$ cat src/rtl/gray_ptr_pkg.sv
// Shared types and helpers for the Gray pointer synchroniser.
// Helpers work on MaxWidth-bit zero-extended vectors; WIDTH must not exceed MaxWidth.
package gray_ptr_pkg;

  localparam int unsigned MaxWidth = 64;

  typedef enum logic [0:0] {Idle, Settle} state_e;

  // Gray to binary: each binary bit is the XOR of all Gray bits at or above it.
  function automatic logic [MaxWidth-1:0] gray2bin(input logic [MaxWidth-1:0] gray);
    logic [MaxWidth-1:0] bin;
    bin[MaxWidth-1] = gray[MaxWidth-1];
    for (int i = MaxWidth - 2; i >= 0; i--) begin
      bin[i] = bin[i+1] ^ gray[i];
    end
    return bin;
  endfunction

  function automatic int unsigned popcount(input logic [MaxWidth-1:0] v);
    int unsigned n;
    n = 0;
    for (int i = 0; i < MaxWidth; i++) begin
      if (v[i]) n++;
    end
    return n;
  endfunction

endpackage

$ cat src/rtl/gray_ptr_sync_n_sync_chain.sv
// sync_chain: WIDTH-wide, STAGES-deep synchroniser flop chain.
module sync_chain
  import gray_ptr_pkg::*;
#(
  parameter int unsigned WIDTH  = 4,
  parameter int unsigned STAGES = 2
) (
  input  logic             CLK,
  input  logic             RST,
  input  logic [WIDTH-1:0] d,
  output logic [WIDTH-1:0] q
);

  logic [WIDTH-1:0] s_q [STAGES];

  // Shift the foreign-domain value through the chain every cycle.
  always_ff @(posedge CLK or negedge RST) begin
    if (!RST) begin
      for (int i = 0; i < STAGES; i++) s_q[i] <= '0;
    end else begin
      s_q[0] <= d;
      for (int i = 1; i < STAGES; i++) s_q[i] <= s_q[i-1];
    end
  end

  assign q = s_q[STAGES-1];

endmodule

$ cat src/rtl/gray_ptr_sync_n.sv
// gray_ptr_sync_n: multi-stage Gray pointer synchroniser with optional stability
// filter, registered binary conversion and update pulse with pointer delta.
// Define GRAY_PTR_SYNC_CHECK_EN to enable the sticky multi-bit-change flag.
module gray_ptr_sync_n
  import gray_ptr_pkg::*;
#(
  parameter int unsigned WIDTH  = 4,
  parameter int unsigned STAGES = 2,
  parameter int unsigned FILTER = 0
) (
  input  logic             CLK,
  input  logic             RST,
  input  logic [WIDTH-1:0] ASYNC_GRAY,
  output logic [WIDTH-1:0] SYNC_GRAY,
  output logic [WIDTH-1:0] SYNC_BIN,
  output logic             PTR_UPD,
  output logic [WIDTH-1:0] STEP,
  output logic             GRAY_ERR
);

  localparam int unsigned CntW = (FILTER > 0) ? $clog2(FILTER + 1) : 1;

  logic [WIDTH-1:0] s_last;
  logic [WIDTH-1:0] s_bin;
  logic             load;

  state_e           state_q, state_d;
  logic [WIDTH-1:0] cand_q, cand_d;
  logic [CntW-1:0]  cnt_q, cnt_d;

  logic [WIDTH-1:0] sync_gray_q, sync_bin_q, step_q;
  logic             ptr_upd_q;

  sync_chain #(
    .WIDTH  (WIDTH),
    .STAGES (STAGES)
  ) u_sync_chain (
    .CLK (CLK),
    .RST (RST),
    .d   (ASYNC_GRAY),
    .q   (s_last)
  );

  assign s_bin = WIDTH'(gray2bin(MaxWidth'(s_last)));

  // Filter FSM: decide when the synchronised value has been stable long enough to load.
  always_comb begin
    state_d = state_q;
    cand_d  = cand_q;
    cnt_d   = cnt_q;
    load    = 1'b0;
    if (FILTER == 0) begin
      load = (s_last != sync_gray_q);
    end else begin
      unique case (state_q)
        Idle: begin
          if (s_last != sync_gray_q) begin
            cand_d  = s_last;
            cnt_d   = CntW'(1);
            state_d = Settle;
          end
        end
        Settle: begin
          if (s_last != cand_q) begin
            if (s_last == sync_gray_q) begin
              state_d = Idle;
            end else begin
              cand_d = s_last;
              cnt_d  = CntW'(1);
            end
          end else if (cnt_q == CntW'(FILTER)) begin
            load    = 1'b1;
            state_d = Idle;
          end else begin
            cnt_d = cnt_q + CntW'(1);
          end
        end
        default: state_d = Idle;
      endcase
    end
  end

  // FSM and candidate registers.
  always_ff @(posedge CLK or negedge RST) begin
    if (!RST) begin
      state_q <= Idle;
      cand_q  <= '0;
      cnt_q   <= '0;
    end else begin
      state_q <= state_d;
      cand_q  <= cand_d;
      cnt_q   <= cnt_d;
    end
  end

  // Output registers: all update together on a load; the pulse clears otherwise.
  always_ff @(posedge CLK or negedge RST) begin
    if (!RST) begin
      sync_gray_q <= '0;
      sync_bin_q  <= '0;
      step_q      <= '0;
      ptr_upd_q   <= 1'b0;
    end else begin
      ptr_upd_q <= load;
      if (load) begin
        sync_gray_q <= s_last;
        sync_bin_q  <= s_bin;
        step_q      <= s_bin - sync_bin_q;
      end
    end
  end

`ifdef GRAY_PTR_SYNC_CHECK_EN
  logic gray_err_q;

  // Sticky flag: a load that changes more than one Gray bit at once.
  always_ff @(posedge CLK or negedge RST) begin
    if (!RST) begin
      gray_err_q <= 1'b0;
    end else if (load && (popcount(MaxWidth'(s_last ^ sync_gray_q)) > 1)) begin
      gray_err_q <= 1'b1;
    end
  end

  assign GRAY_ERR = gray_err_q;
`else
  assign GRAY_ERR = 1'b0;
`endif

  assign SYNC_GRAY = sync_gray_q;
  assign SYNC_BIN  = sync_bin_q;
  assign STEP      = step_q;
  assign PTR_UPD   = ptr_upd_q;

endmodule

$ cat config.mk
export PLATFORM = ihp-sg13g2
export DESIGN_NAME = gray_ptr_sync_n
export DESIGN_NICKNAME = d
export VERILOG_FILES = /design/src/rtl/gray_ptr_pkg.sv /design/src/rtl/gray_ptr_sync_n_sync_chain.sv /design/src/rtl/gray_ptr_sync_n.sv
export SDC_FILE = /design/constraint.sdc
export NUM_CORES = 1
export LEC_CHECK = 0
export BUFFER_PORTS_ARGS = -buffer_cell sg13g2_buf_2
export CORE_AREA = 20 20 83 86
export CTS_BUF_LIST = sg13g2_buf_16
export DETAILED_ROUTE_END_ITERATION = 8
export DIE_AREA = 0 0 103 106
export SYNTH_ARGS = -nofsm -noshare
export SYNTH_HDL_FRONTEND = slang
export SYNTH_HIERARCHICAL = 1
export SYNTH_SLANG_ARGS = --single-unit
$ cat constraint.sdc
create_clock -name CLK -period 1.55 [get_ports CLK]
set_clock_uncertainty 0.15 [all_clocks]
set_input_delay 0.31 -clock CLK [delete_from_list [all_inputs] [get_ports CLK]]
set_output_delay 0.31 -clock CLK [all_outputs]
set_load 0.05 [all_outputs]
$ cat ihp-sg13g2_excerpts/config.mk
# Some lines of ihp-sg13g2/config.mk
# A value set with ?= is a default, which the design's own settings replace.
export DONT_USE_CELLS += \
sg13g2_lgcp_1 \
sg13g2_sighold \
sg13g2_slgcp_1 \
sg13g2_dfrbp_2
export CORE_MARGIN ?= 17.5
export PLACE_DENSITY ?= 0.65
export MIN_ROUTING_LAYER    ?= Metal2
export MAX_ROUTING_LAYER    ?= Metal5
$ cat ihp-sg13g2_excerpts/tech.lef
# Some lines of ihp-sg13g2/lef/sg13g2_tech.lef
LAYER Metal2
  TYPE ROUTING ;
  DIRECTION VERTICAL ;
  PITCH 0.48 ;
  WIDTH 0.20 ;
END Metal2
LAYER Metal3
  TYPE ROUTING ;
  DIRECTION HORIZONTAL ;
  PITCH 0.42 ;
  WIDTH 0.20 ;
END Metal3
LAYER Metal4
  TYPE ROUTING ;
  DIRECTION VERTICAL ;
  PITCH 0.48 ;
  WIDTH 0.20 ;
END Metal4
LAYER Metal5
  TYPE ROUTING ;
  DIRECTION HORIZONTAL ;
  PITCH 0.42 ;
  WIDTH 0.20 ;
END Metal5
# Some lines of ihp-sg13g2/lef/sg13g2_stdcell.lef
SITE CoreSite
  CLASS CORE ;
  SIZE 0.48 BY 3.78 ;
END CoreSite
$ cat ihp-sg13g2_excerpts/setRC.tcl
# Some lines of ihp-sg13g2/setRC.tcl
# Resistance in kohm and capacitance in pF, per um of wire. Final timing uses extracted values instead.
set_layer_rc -layer Metal2 -resistance 2.53519E-03 -capacitance 1.69121E-04
set_layer_rc -layer Metal3 -resistance 1.54329E-03 -capacitance 1.82832E-04
set_layer_rc -layer Metal4 -resistance 6.31424E-04 -capacitance 1.66454E-04
set_layer_rc -layer Metal5 -resistance 6.84051E-04 -capacitance 8.57431E-05
set_wire_rc -signal -resistance 2.07259E-03 -capacitance 1.73072E-04
set_wire_rc -clock -resistance 2.48603E-03 -capacitance 1.44812E-04
$ cat ihp-sg13g2_excerpts/cells.lib
/* An excerpt, not the whole library; the values are those that the flow read. Cells: for some kinds
   of gate, the type with the most instances after synthesis (run 1). Some cells of the worst setup
   path after layout (run 1) are included. Delay tables are given for some arcs of that path, cut to
   the rows and columns near its slews and loads. Of an arc's conditions, only those that set its
   delay on the path are kept. The other tables are samples, cut to their first index points.
   Everything else is left out. */
/* ihp-sg13g2/lib/sg13g2_stdcell_typ_1p20V_25C.lib */
library (sg13g2_stdcell_typ_1p20V_25C) {
  delay_model : table_lookup;
  capacitive_load_unit (1,pf);
  leakage_power_unit : "1pW";
  time_unit : "1ns";
  voltage_unit : "1V";
  input_threshold_pct_fall : 50;
  input_threshold_pct_rise : 50;
  nom_temperature : 25;
  nom_voltage : 1.2;
  output_threshold_pct_fall : 50;
  output_threshold_pct_rise : 50;
  slew_lower_threshold_pct_fall : 20;
  slew_lower_threshold_pct_rise : 20;
  slew_upper_threshold_pct_fall : 80;
  slew_upper_threshold_pct_rise : 80;
  operating_conditions (sg13g2_stdcell_typ_1p20V_25C) {
    process : 1;
    temperature : 25;
    voltage : 1.2;
  }
  power_lut_template (POWER_7x7ds1) {
    variable_1 : input_transition_time;
    variable_2 : total_output_net_capacitance;
  }
  lu_table_template (TIMING_DELAY_7x7ds1) {
    variable_1 : input_net_transition;
    variable_2 : total_output_net_capacitance;
  }
  power_lut_template (passive_POWER_7x1ds1) {
    variable_1 : input_transition_time;
  }
  cell (sg13g2_buf_1) {
    area : 7.2576;
    cell_leakage_power : 110.317;
    pin (X) {
      direction : "output";
      function : "A";
    }
    pin (A) {
      direction : "input";
      capacitance : 0.00226339;
    }
  }
  cell (sg13g2_buf_4) {
    area : 14.5152;
    pin (X) {
      direction : "output";
      function : "A";
      timing () {
        related_pin : "A";
        timing_sense : positive_unate;
        timing_type : combinational;
        cell_fall (TIMING_DELAY_7x7ds1) {
          index_1 ("0.0966, 0.174, 0.3294");
          index_2 ("0.001, 0.0936, 0.156");
          values ( \
            "0.0998451, 0.165055, 0.200625", \
            "0.124525, 0.191821, 0.227359", \
            "0.159644, 0.231784, 0.267445" \
          );
        }
      }
    }
    pin (A) {
      direction : "input";
      capacitance : 0.00370215;
    }
  }
  cell (sg13g2_dfrbpq_1) {
    area : 48.9888;
    cell_leakage_power : 510.516;
    pin (Q) {
      direction : "output";
      function : "IQ";
      timing () {
        related_pin : "CLK";
        timing_sense : non_unate;
        timing_type : rising_edge;
        cell_rise (TIMING_DELAY_7x7ds1) {
          index_1 ("0.0186, 0.0966");
          index_2 ("0.001, 0.0234");
          values ( \
            "0.156312, 0.221556", \
            "0.193883, 0.259702" \
          );
        }
      }
    }
    pin (CLK) {
      direction : "input";
      capacitance : 0.00276968;
      internal_power () {
        rise_power (passive_POWER_7x1ds1) {
          index_1 ("0.0186, 0.0966, 0.174");
          values ( \
            "0.0110468, 0.0106605, 0.0106869" \
          );
        }
      }
    }
    pin (D) {
      direction : "input";
      capacitance : 0.00141962;
    }
    pin (RESET_B) {
      direction : "input";
      capacitance : 0.00508666;
    }
    ff (IQ,IQN) {
      clear : "RESET_B'";
      clocked_on : "CLK";
      next_state : "D";
    }
  }
  cell (sg13g2_mux2_2) {
    area : 19.9584;
    pin (X) {
      direction : "output";
      function : "(!S*A0)+(S*A1)";
      timing () {
        related_pin : "S";
        timing_sense : positive_unate;
        timing_type : combinational;
        when : "(!A0 * A1)";
        cell_fall (TIMING_DELAY_7x7ds1) {
          index_1 ("0.0186, 0.0966, 0.174");
          index_2 ("0.001, 0.0468");
          values ( \
            "0.129359, 0.208098", \
            "0.16078, 0.239513", \
            "0.184982, 0.264767" \
          );
        }
      }
    }
    pin (A0) {
      direction : "input";
      capacitance : 0.00277208;
    }
    pin (A1) {
      direction : "input";
      capacitance : 0.00287527;
    }
    pin (S) {
      direction : "input";
      capacitance : 0.00504218;
    }
  }
  cell (sg13g2_nand4_1) {
    area : 10.8864;
    pin (Y) {
      direction : "output";
      function : "!(A*B*C*D)";
      timing () {
        related_pin : "C";
        timing_sense : negative_unate;
        timing_type : combinational;
        cell_fall (TIMING_DELAY_7x7ds1) {
          index_1 ("0.0966, 0.174, 0.3294");
          index_2 ("0.0234, 0.039, 0.0648");
          values ( \
            "0.287102, 0.410026, 0.612881", \
            "0.31317, 0.436788, 0.639716", \
            "0.359991, 0.487556, 0.692292" \
          );
        }
      }
    }
    pin (A) {
      direction : "input";
      capacitance : 0.00287103;
    }
    pin (B) {
      direction : "input";
      capacitance : 0.00301034;
    }
    pin (C) {
      direction : "input";
      capacitance : 0.00302907;
    }
    pin (D) {
      direction : "input";
      capacitance : 0.00299934;
    }
  }
  cell (sg13g2_xnor2_1) {
    area : 14.5152;
    cell_leakage_power : 194.767;
    pin (Y) {
      direction : "output";
      function : "!(A^B)";
      timing () {
        related_pin : "A";
        timing_sense : non_unate;
        timing_type : combinational;
        cell_rise (TIMING_DELAY_7x7ds1) {
          index_1 ("0.0186, 0.0966");
          index_2 ("0.001, 0.0234");
          values ( \
            "0.0543961, 0.186415", \
            "0.0819378, 0.218583" \
          );
        }
      }
      internal_power () {
        related_pin : "B";
        rise_power (POWER_7x7ds1) {
          index_1 ("0.0186, 0.0966");
          index_2 ("0.001, 0.0234, 0.039");
          values ( \
            "0.00795466, 0.0079216, 0.00774113", \
            "0.00761747, 0.00777512, 0.00773681" \
          );
        }
      }
    }
    pin (A) {
      direction : "input";
      capacitance : 0.00562179;
    }
    pin (B) {
      direction : "input";
      capacitance : 0.00508831;
    }
  }
}
Cells and area after synthesis (run 1), for the excerpt's cell types.
Instances and area: dfrbpq_1 (count 20, area of all instances 979.8 um^2); buf_1 (count 10, area of all instances 72.6 um^2); xnor2_1 (count 7, area of all instances 101.6 um^2); mux2_2 (count 2, area of all instances 39.9 um^2); nand4_1 (count 1, area of all instances 10.9 um^2); other types (15) (count 34, area of all instances 328.4 um^2); total (count 74, area of all instances 1533.1 um^2).

Slew, load and delay along the final worst setup path (run 1). Loads are pin plus wire capacitance. Wire resistance can move a delay away from a plain table lookup.

Path type: register to register. Launch clock arrival: 0.1301 ns.

Arc by arc: dfrbpq_1 (timing arc CLK->Q, edges rise->rise, wire delay to the input 0.0000 ns, input transition 0.0196 ns, fanout 3, load 0.0161 pF, cell delay 0.2006 ns); xnor2_1 (timing arc A->Y, edges rise->rise, wire delay to the input 0.0002 ns, input transition 0.0734 ns, fanout 3, load 0.0128 pF, cell delay 0.1448 ns); nand4_1 (timing arc C->Y, edges rise->fall, wire delay to the input 0.0001 ns, input transition 0.1337 ns, fanout 6, load 0.0268 pF, cell delay 0.3262 ns); buf_4 (timing arc A->X, edges fall->fall, wire delay to the input 0.0002 ns, input transition 0.3163 ns, fanout 5, load 0.0252 pF, cell delay 0.1753 ns); mux2_2 (timing arc S->X, edges fall->fall, wire delay to the input 0.0004 ns, input transition 0.0448 ns, fanout 1, load 0.0018 pF, cell delay 0.1413 ns).

Data arrival time: 1.1192 ns. Data required time: 1.4124 ns. Path slack: 0.2932 ns.

==> flow_summary.toml, run 1 <==
[yosys]
ys_types = 20
yosysWarnings = 4
syn-cell-area_mm2 = 0.00153
synth-seq-area-share_pct = 63.9
postSynthAreaPerCell_um2 = 20.7
syn_nets = 80
synth-seq-cells = 20
netlist_instances = 74

[setup_path]
crit_buf_inv = 1
critPathSlowestCell = "nand4_1"
worstPathMaxFanout = 6
worst_ep_arrival_time_ps = 1120
cp.required_ps = 1410
critPathMaxStageDelay_ps = 330
critPathKind = "flip-flop to flip-flop"
crit_family = "simple AND/OR/NAND/NOR gates"
cp_cell_sequence = "xnor2_1 > nand4_1 > buf_4 > mux2_2"
end_kind = "flip-flop"
startpoint_type = "flip-flop"

[cells_and_area]
syn2layout_area_growth_pct = 23.6
drive_gt1_share_pct = 28.0
nets = 101
diodes = 0

[sta]
tightest_slew_ps = 316
drv_fanout = 0
setup_viol = 0
drv_slew = 0
tns_ps = 0
finalHoldViolations = 0
slew_headroom_pct = 87.4
rsz0062_at_grt = "false"
period_share_pct = 81.1
fmax_ghz = 0.796
fin_crit_ps = 1260

[routing]
post_drt_wl_per_cell_um = 23.5
drc_errors = 0
initialDrtViolationCount = 33
vias = 542
ant_nets = 0
via_per_inst = 5.83
first_pass_iters = 4
wl_um = 2190

[floorplanning]
core_mm2 = 0.00377
die_area_mm2 = 0.0109
die_x_um = 103
ioPinCount = 20
n_tap_cell = 0
start_util_pct = 40.6
die_y_um = 106
rows = 16

[pwr]
totalPowerFinal_mw = 1.69
p_per_area_mw_per_mm2 = 893
ir_worst_vdd_mv = 4.10
p_leak_nw = 134

[clocking]
cts_buffers = 5
cts.reportedPaths.clkPinSlew_ps = 20
cts.sinks = 20
cts_buffer_depth = 2
cts_tree = "done"
clkLatencyLatePin_ps = 130
cts_hold_buf = 0
cts-resized-gates = 0
h-tree-depth = 2
cts_setup_buffers = 0
root_buffer = "buf_16"

[placed_design]
place_hpwl_um = 1750
routabilityCongestion = 0.490
io_buffers = 18

[global_route]
first_global_vias = 539
gr-total-overflow = 0
grt_pass1_wl_um = 3410
grt_use_total_pct = 3.02
grt_max_degree = 9
grt_antenna_before_repair = 0

[worst_hold_path]
hp-class = "flip-flop to flip-flop"

[job]
maxCapViolCount = 0

[run_status]
outcome = "finished, final reports clean"
## power by group
group          internal [mW]  switching (mW)  total, mW
Sequential             0.770          0.0289      0.799
Combinational         0.0938           0.176      0.270
Clock                  0.468           0.154      0.622
Total                   1.33           0.359       1.69
## state kept, by name, summed over array words and instances (netlist names)
register	count
u_sync_chain/q	4
STEP	4
u_sync_chain/s_q	4
SYNC_GRAY	3
SYNC_BIN	4
PTR_UPD	1
## synthesized netlist by cell type, drive strengths merged
master	instances	share of area, %
dlygate4sd2	1	0.95
nand2	5	2.4
xor2	3	2.8
nand2b	1	0.59
nand4	1	0.71
nor2	3	1.4
tielo	1	0.47
nor2b	1	0.59
nor3	1	0.59
xnor2	7	6.6
mux2	4	5.0
a221oi	1	0.95
a22oi	1	0.71
nand3	1	0.59
o21ai	6	3.6
dfrbpq	20	64
a21oi	4	2.4
inv	3	1.1
buf	10	4.7
## cells in the final DEF, fill, tap and decap left out
| cell | Yosys | routed |
|---|---|---|
| dfrbpq_1 | 20 | 20 |
| buf_2 | 0 | 18 |
| xnor2_1 | 7 | 7 |
| o21ai_1 | 6 | 6 |
| buf_1 | 10 | 6 |
| nand2_1 | 5 | 5 |
| buf_16 | 0 | 5 |
| a21oi_1 | 4 | 4 |
| xor2_1 | 3 | 3 |
| inv_1 | 3 | 3 |
| nor2_1 | 3 | 3 |
| mux2_2 | 2 | 2 |
| mux2_1 | 2 | 2 |
| nand4_1 | 1 | 1 |
| nand2b_1 | 1 | 1 |
| nor2b_1 | 1 | 1 |
| nor3_1 | 1 | 1 |
| a221oi_1 | 1 | 1 |
| nand3_1 | 1 | 1 |
| a22oi_1 | 1 | 1 |
| tielo | 1 | 1 |
| buf_4 | 0 | 1 |
## cells by family (layout without fill, tap and decap cells)
family	after synthesis	after routing	synth area share (%)
DFF	20	20	63.9
xor gates and xnor gates	10	10	9.47
AOI/OAI and AO/OA	12	12	7.57
buffers and inverters	14	33	6.75
muxes	4	4	4.97
other	1	1	0.473
and+or+nand+nor	13	13	6.86
## metrics by stage
| stage | std cells | setup WS [ps] | utilization, % | cell area [µm²] | hold slack (ps) |
|---|---|---|---|---|---|
| final | 93 | 293 | 50.2 | 1890 | 39.7 |
| after global routing | 93 | 212 | 50.2 | 1890 | 44.5 |
| after CTS | 93 | 304 | 50.2 | 1890 | 40.1 |
| after detailed placement | 88 | 314 | 44.2 | 1670 | 34.5 |
| after global placement | 88 | 332 | 44.2 | 1670 | 35.1 |
| after floorplan | 74 | 241 | - | 1530 | 33.6 |
## layout make-up
type	instances	area (µm²)
clock buffers	5	227
tie cells	1	7.26
multi-input cells	39	443
flip-flops and latches	20	980
fillers	208	1880
inverters	3	16.3
repair buffers	25	221
## worst register-to-register path, stage delays in order (launching register included)
cell,delay [ps]
dfrbpq_1,200
xnor2_1,140
nand4_1,330
buf_4,180
mux2_2,140
## routing by layer
metal	routed length, µm	track usage [%]
Metal4	47	0
Metal2	1090	7.31
Metal3	1050	5.10
Metal5	0	0
## worst paths after layout
check	endpoint	slack, ps	start	cells past startpoint
max in group asynchronous	STEP[0]	730	RST	2
worst max-delay path	SYNC_BIN[0]	290	u_sync_chain/q[3]	4
worst min register to register	u_sync_chain/q[3]	40	u_sync_chain/s_q[7]	0
worst max register to register	SYNC_BIN[0]	290	u_sync_chain/q[3]	4
min in group asynchronous	u_sync_chain/s_q[6]	240	RST	1
worst min-delay path	u_sync_chain/q[3]	40	u_sync_chain/s_q[7]	0
(Power assumes the default switching activity.)
==> run 2: changes to the inputs <==
Settings changed: ABC_AREA set to 1.
Clock period 1.55 ns to 1.28 ns, I/O delays scaled along.
==> run 2 against run 1 <==
Count of clock-buffer cells in the layout stayed put. Synthesized cell count is 14% higher. Highest routed layer unchanged. Combinational power is 4% higher. Largest power group unchanged. Core utilization is 2.2 points higher. Worst hold slack hardly changed.
==> flow_summary.toml, run 2 <==
[floorplanning]
ioPinCount = 20
start_util_pct = 42.3
die_y_um = 106
core_mm2 = 0.00377
die_x_um = 103
n_tap_cell = 0
die_area_mm2 = 0.0109
rows = 16

[yosys]
postSynthAreaPerCell_um2 = 19.0
yosysMostFrequentCell = "dfrbpq_1"
ys.flop_type = "dfrbpq_1"
ys_top_cells_by_area = "dfrbpq_1 (61%), nand2_2 (6.8%), xnor2_1 (4.5%), buf_1 (4.1%), nand2_1 (3.2%)"
synthTopCellsByCount = "dfrbpq_1 (20), nand2_2 (10), buf_1 (9)"
synth_area_leader_cell = "dfrbpq_1"
synth_top_area_share_pct = 61.4
netlist_instances = 84
syn-cell-area_mm2 = 0.00160
synth-seq-area-share_pct = 61.4
synth-seq-cells = 20
ys_types = 21
syn_nets = 90
yosysWarnings = 4

[routing]
first_pass_iters = 2
via_per_inst = 5.10
routed-wl-metal4_um = 28
wirelength_metal2_um = 1410
post_drt_wl_per_cell_um = 22.1
drc_errors = 0
ant_nets = 0
routed-wl-metal3_um = 952
wl_um = 2390
initialDrtViolationCount = 26
vias = 551

[setup_path]
worstRegToRegCells = 11
cp.required_ps = 1140
crit_buf_inv = 1
cp.depth = 11
crit_family = "simple AND/OR/NAND/NOR gates"
worst_ep_arrival_time_ps = 1080
startpoint_type = "flip-flop"
critPathMaxStageDelay_ps = 200
worstPathMaxFanout = 3
cp_cell_sequence = "inv_4 > nand2_2 > nand3_1 > nand2_2 > xnor2_1 > nand2_2 > nand2_2 > nand2_2 > nand3_1 > nand3_1 > nand2_1"
cpMostUsedCell = "nand2_2"
critPathKind = "flip-flop to flip-flop"
end_kind = "flip-flop"
critPathSlowestCell = "dfrbpq_2"

[clocking]
cts_hold_buf = 0
clkLatencyLatePin_ps = 130
cts_buffers = 5
cts.reportedPaths.clkPinSlew_ps = 20
h-tree-depth = 2
cts.sinks = 20
cts_buffer_depth = 2
cts_tree = "done"
root_buffer = "buf_16"

[worst_hold_path]
hold_depth = 0
hp-class = "flip-flop to flip-flop"

[pwr]
p_per_area_mw_per_mm2 = 1000
p_leak_nw = 128
ir_worst_vdd_mv = 3.12
totalPowerFinal_mw = 1.98

[cells_and_area]
final_cell_mix = "buf_2 (19), dfrbpq_1 (18), buf_1 (11)"
layout_commonest_cell = "buf_2"
syn2layout_area_growth_pct = 23.7
layout.cells.non_filler = 108
multi_input_area_um2 = 461
nets = 116
diodes = 0
drive_gt1_share_pct = 38.0
num-fill-cells = 217
register_area_um2 = 983
fin_area_mm2 = 0.00198

[sta]
fin_crit_ps = 1220
drv_fanout = 0
fin_hold_ws_ps = 39.9
period_share_pct = 95.1
rsz0062_at_grt = "true"
fmax_ghz = 0.821
drv_slew = 0
slew_headroom_pct = 91.8
setup_viol = 0
tightest_slew_ps = 206
finalHoldViolations = 0
tns_ps = 0

[placed_design]
place_hpwl_um = 1740
placed_cells = 96
routabilityCongestion = 0.496
placed_area_mm2 = 0.00169
io_buffers = 18

[run_status]
outcome = "finished, final reports clean"

[global_route]
grt_max_degree = 9
grt_pass1_wl_um = 3870
gr-total-overflow = 0
first_global_vias = 613
grt_use_total_pct = 3.47
grt_antenna_before_repair = 0

[job]
maxCapViolCount = 0
-- run 2: logic make-up after synthesis --
family	Yosys count	share of synthesized area (%)
and+or+nand+nor	31	18.3
DFF	20	61.4
buffers and inverters	18	9.32
AOI/OAI and AO/OA	7	4.20
xor gates and xnor gates	7	6.36
other	1	0.455
-- run 2: metrics by stage --
step / util (%) / setup WS, ps
final: 52.4 / 62.1
after global routing: 52.4 / -27.1
after CTS: 51.0 / 14.4
after detailed placement: 44.9 / 20.2
after global placement: 44.9 / 46.7
after floorplan: - / 16.7
-- run 2: area by class of cell --
class	instances	area share, %
Inverter	7	2.30
Timing Repair Buffer	30	12.8
Multi-Input combinational cell	45	23.3
Clock buffer	5	11.5
Tie cell	1	0.367
Sequential cell	20	49.8
-- run 2: timing repair --
action,in CTS,in global routing
setup buffers,0,7
gates resized for setup,1,2
cloned,0,0
endpoints found under the setup margin,1,4
pin swaps,0,4
-- run 2: worst reg2reg max path: stages (launching register included) --
cell and delay (ps):
dfrbpq_2 200, inv_4 30, nand2_2 40, nand3_1 120
nand2_2 80, xnor2_1 130, nand2_2 80, nand2_2 50
nand2_2 60, nand3_1 40, nand3_1 80, nand2_1 40
-- run 2: worst paths after layout --
kind / start / slack [ps] / endpoint
worst min register to register: u_sync_chain/s_q[6] / 40 / u_sync_chain/q[2]
worst max-delay path: u_sync_chain/q[3] / 60 / STEP[3]
min in group asynchronous: RST / 200 / u_sync_chain/s_q[5]
worst max register to register: u_sync_chain/q[3] / 60 / STEP[3]
max in group asynchronous: RST / 500 / STEP[3]
worst min-delay path: u_sync_chain/s_q[6] / 40 / u_sync_chain/q[2]
-- run 2: routing by layer --
layer   up-vias  global-route usage, %  share of wire, %
Metal5        -                      0                 0
Metal4        0                  0.276               1.2
Metal2      224                   8.74                59
Metal3        6                   5.40                40
Metal1      321                      -                 -
-- run 2: power breakdown --
part,internal (mW),switching (mW)
clock network,0.567,0.192
logic,0.0925,0.188
registers,0.914,0.0263
total,1.57,0.406
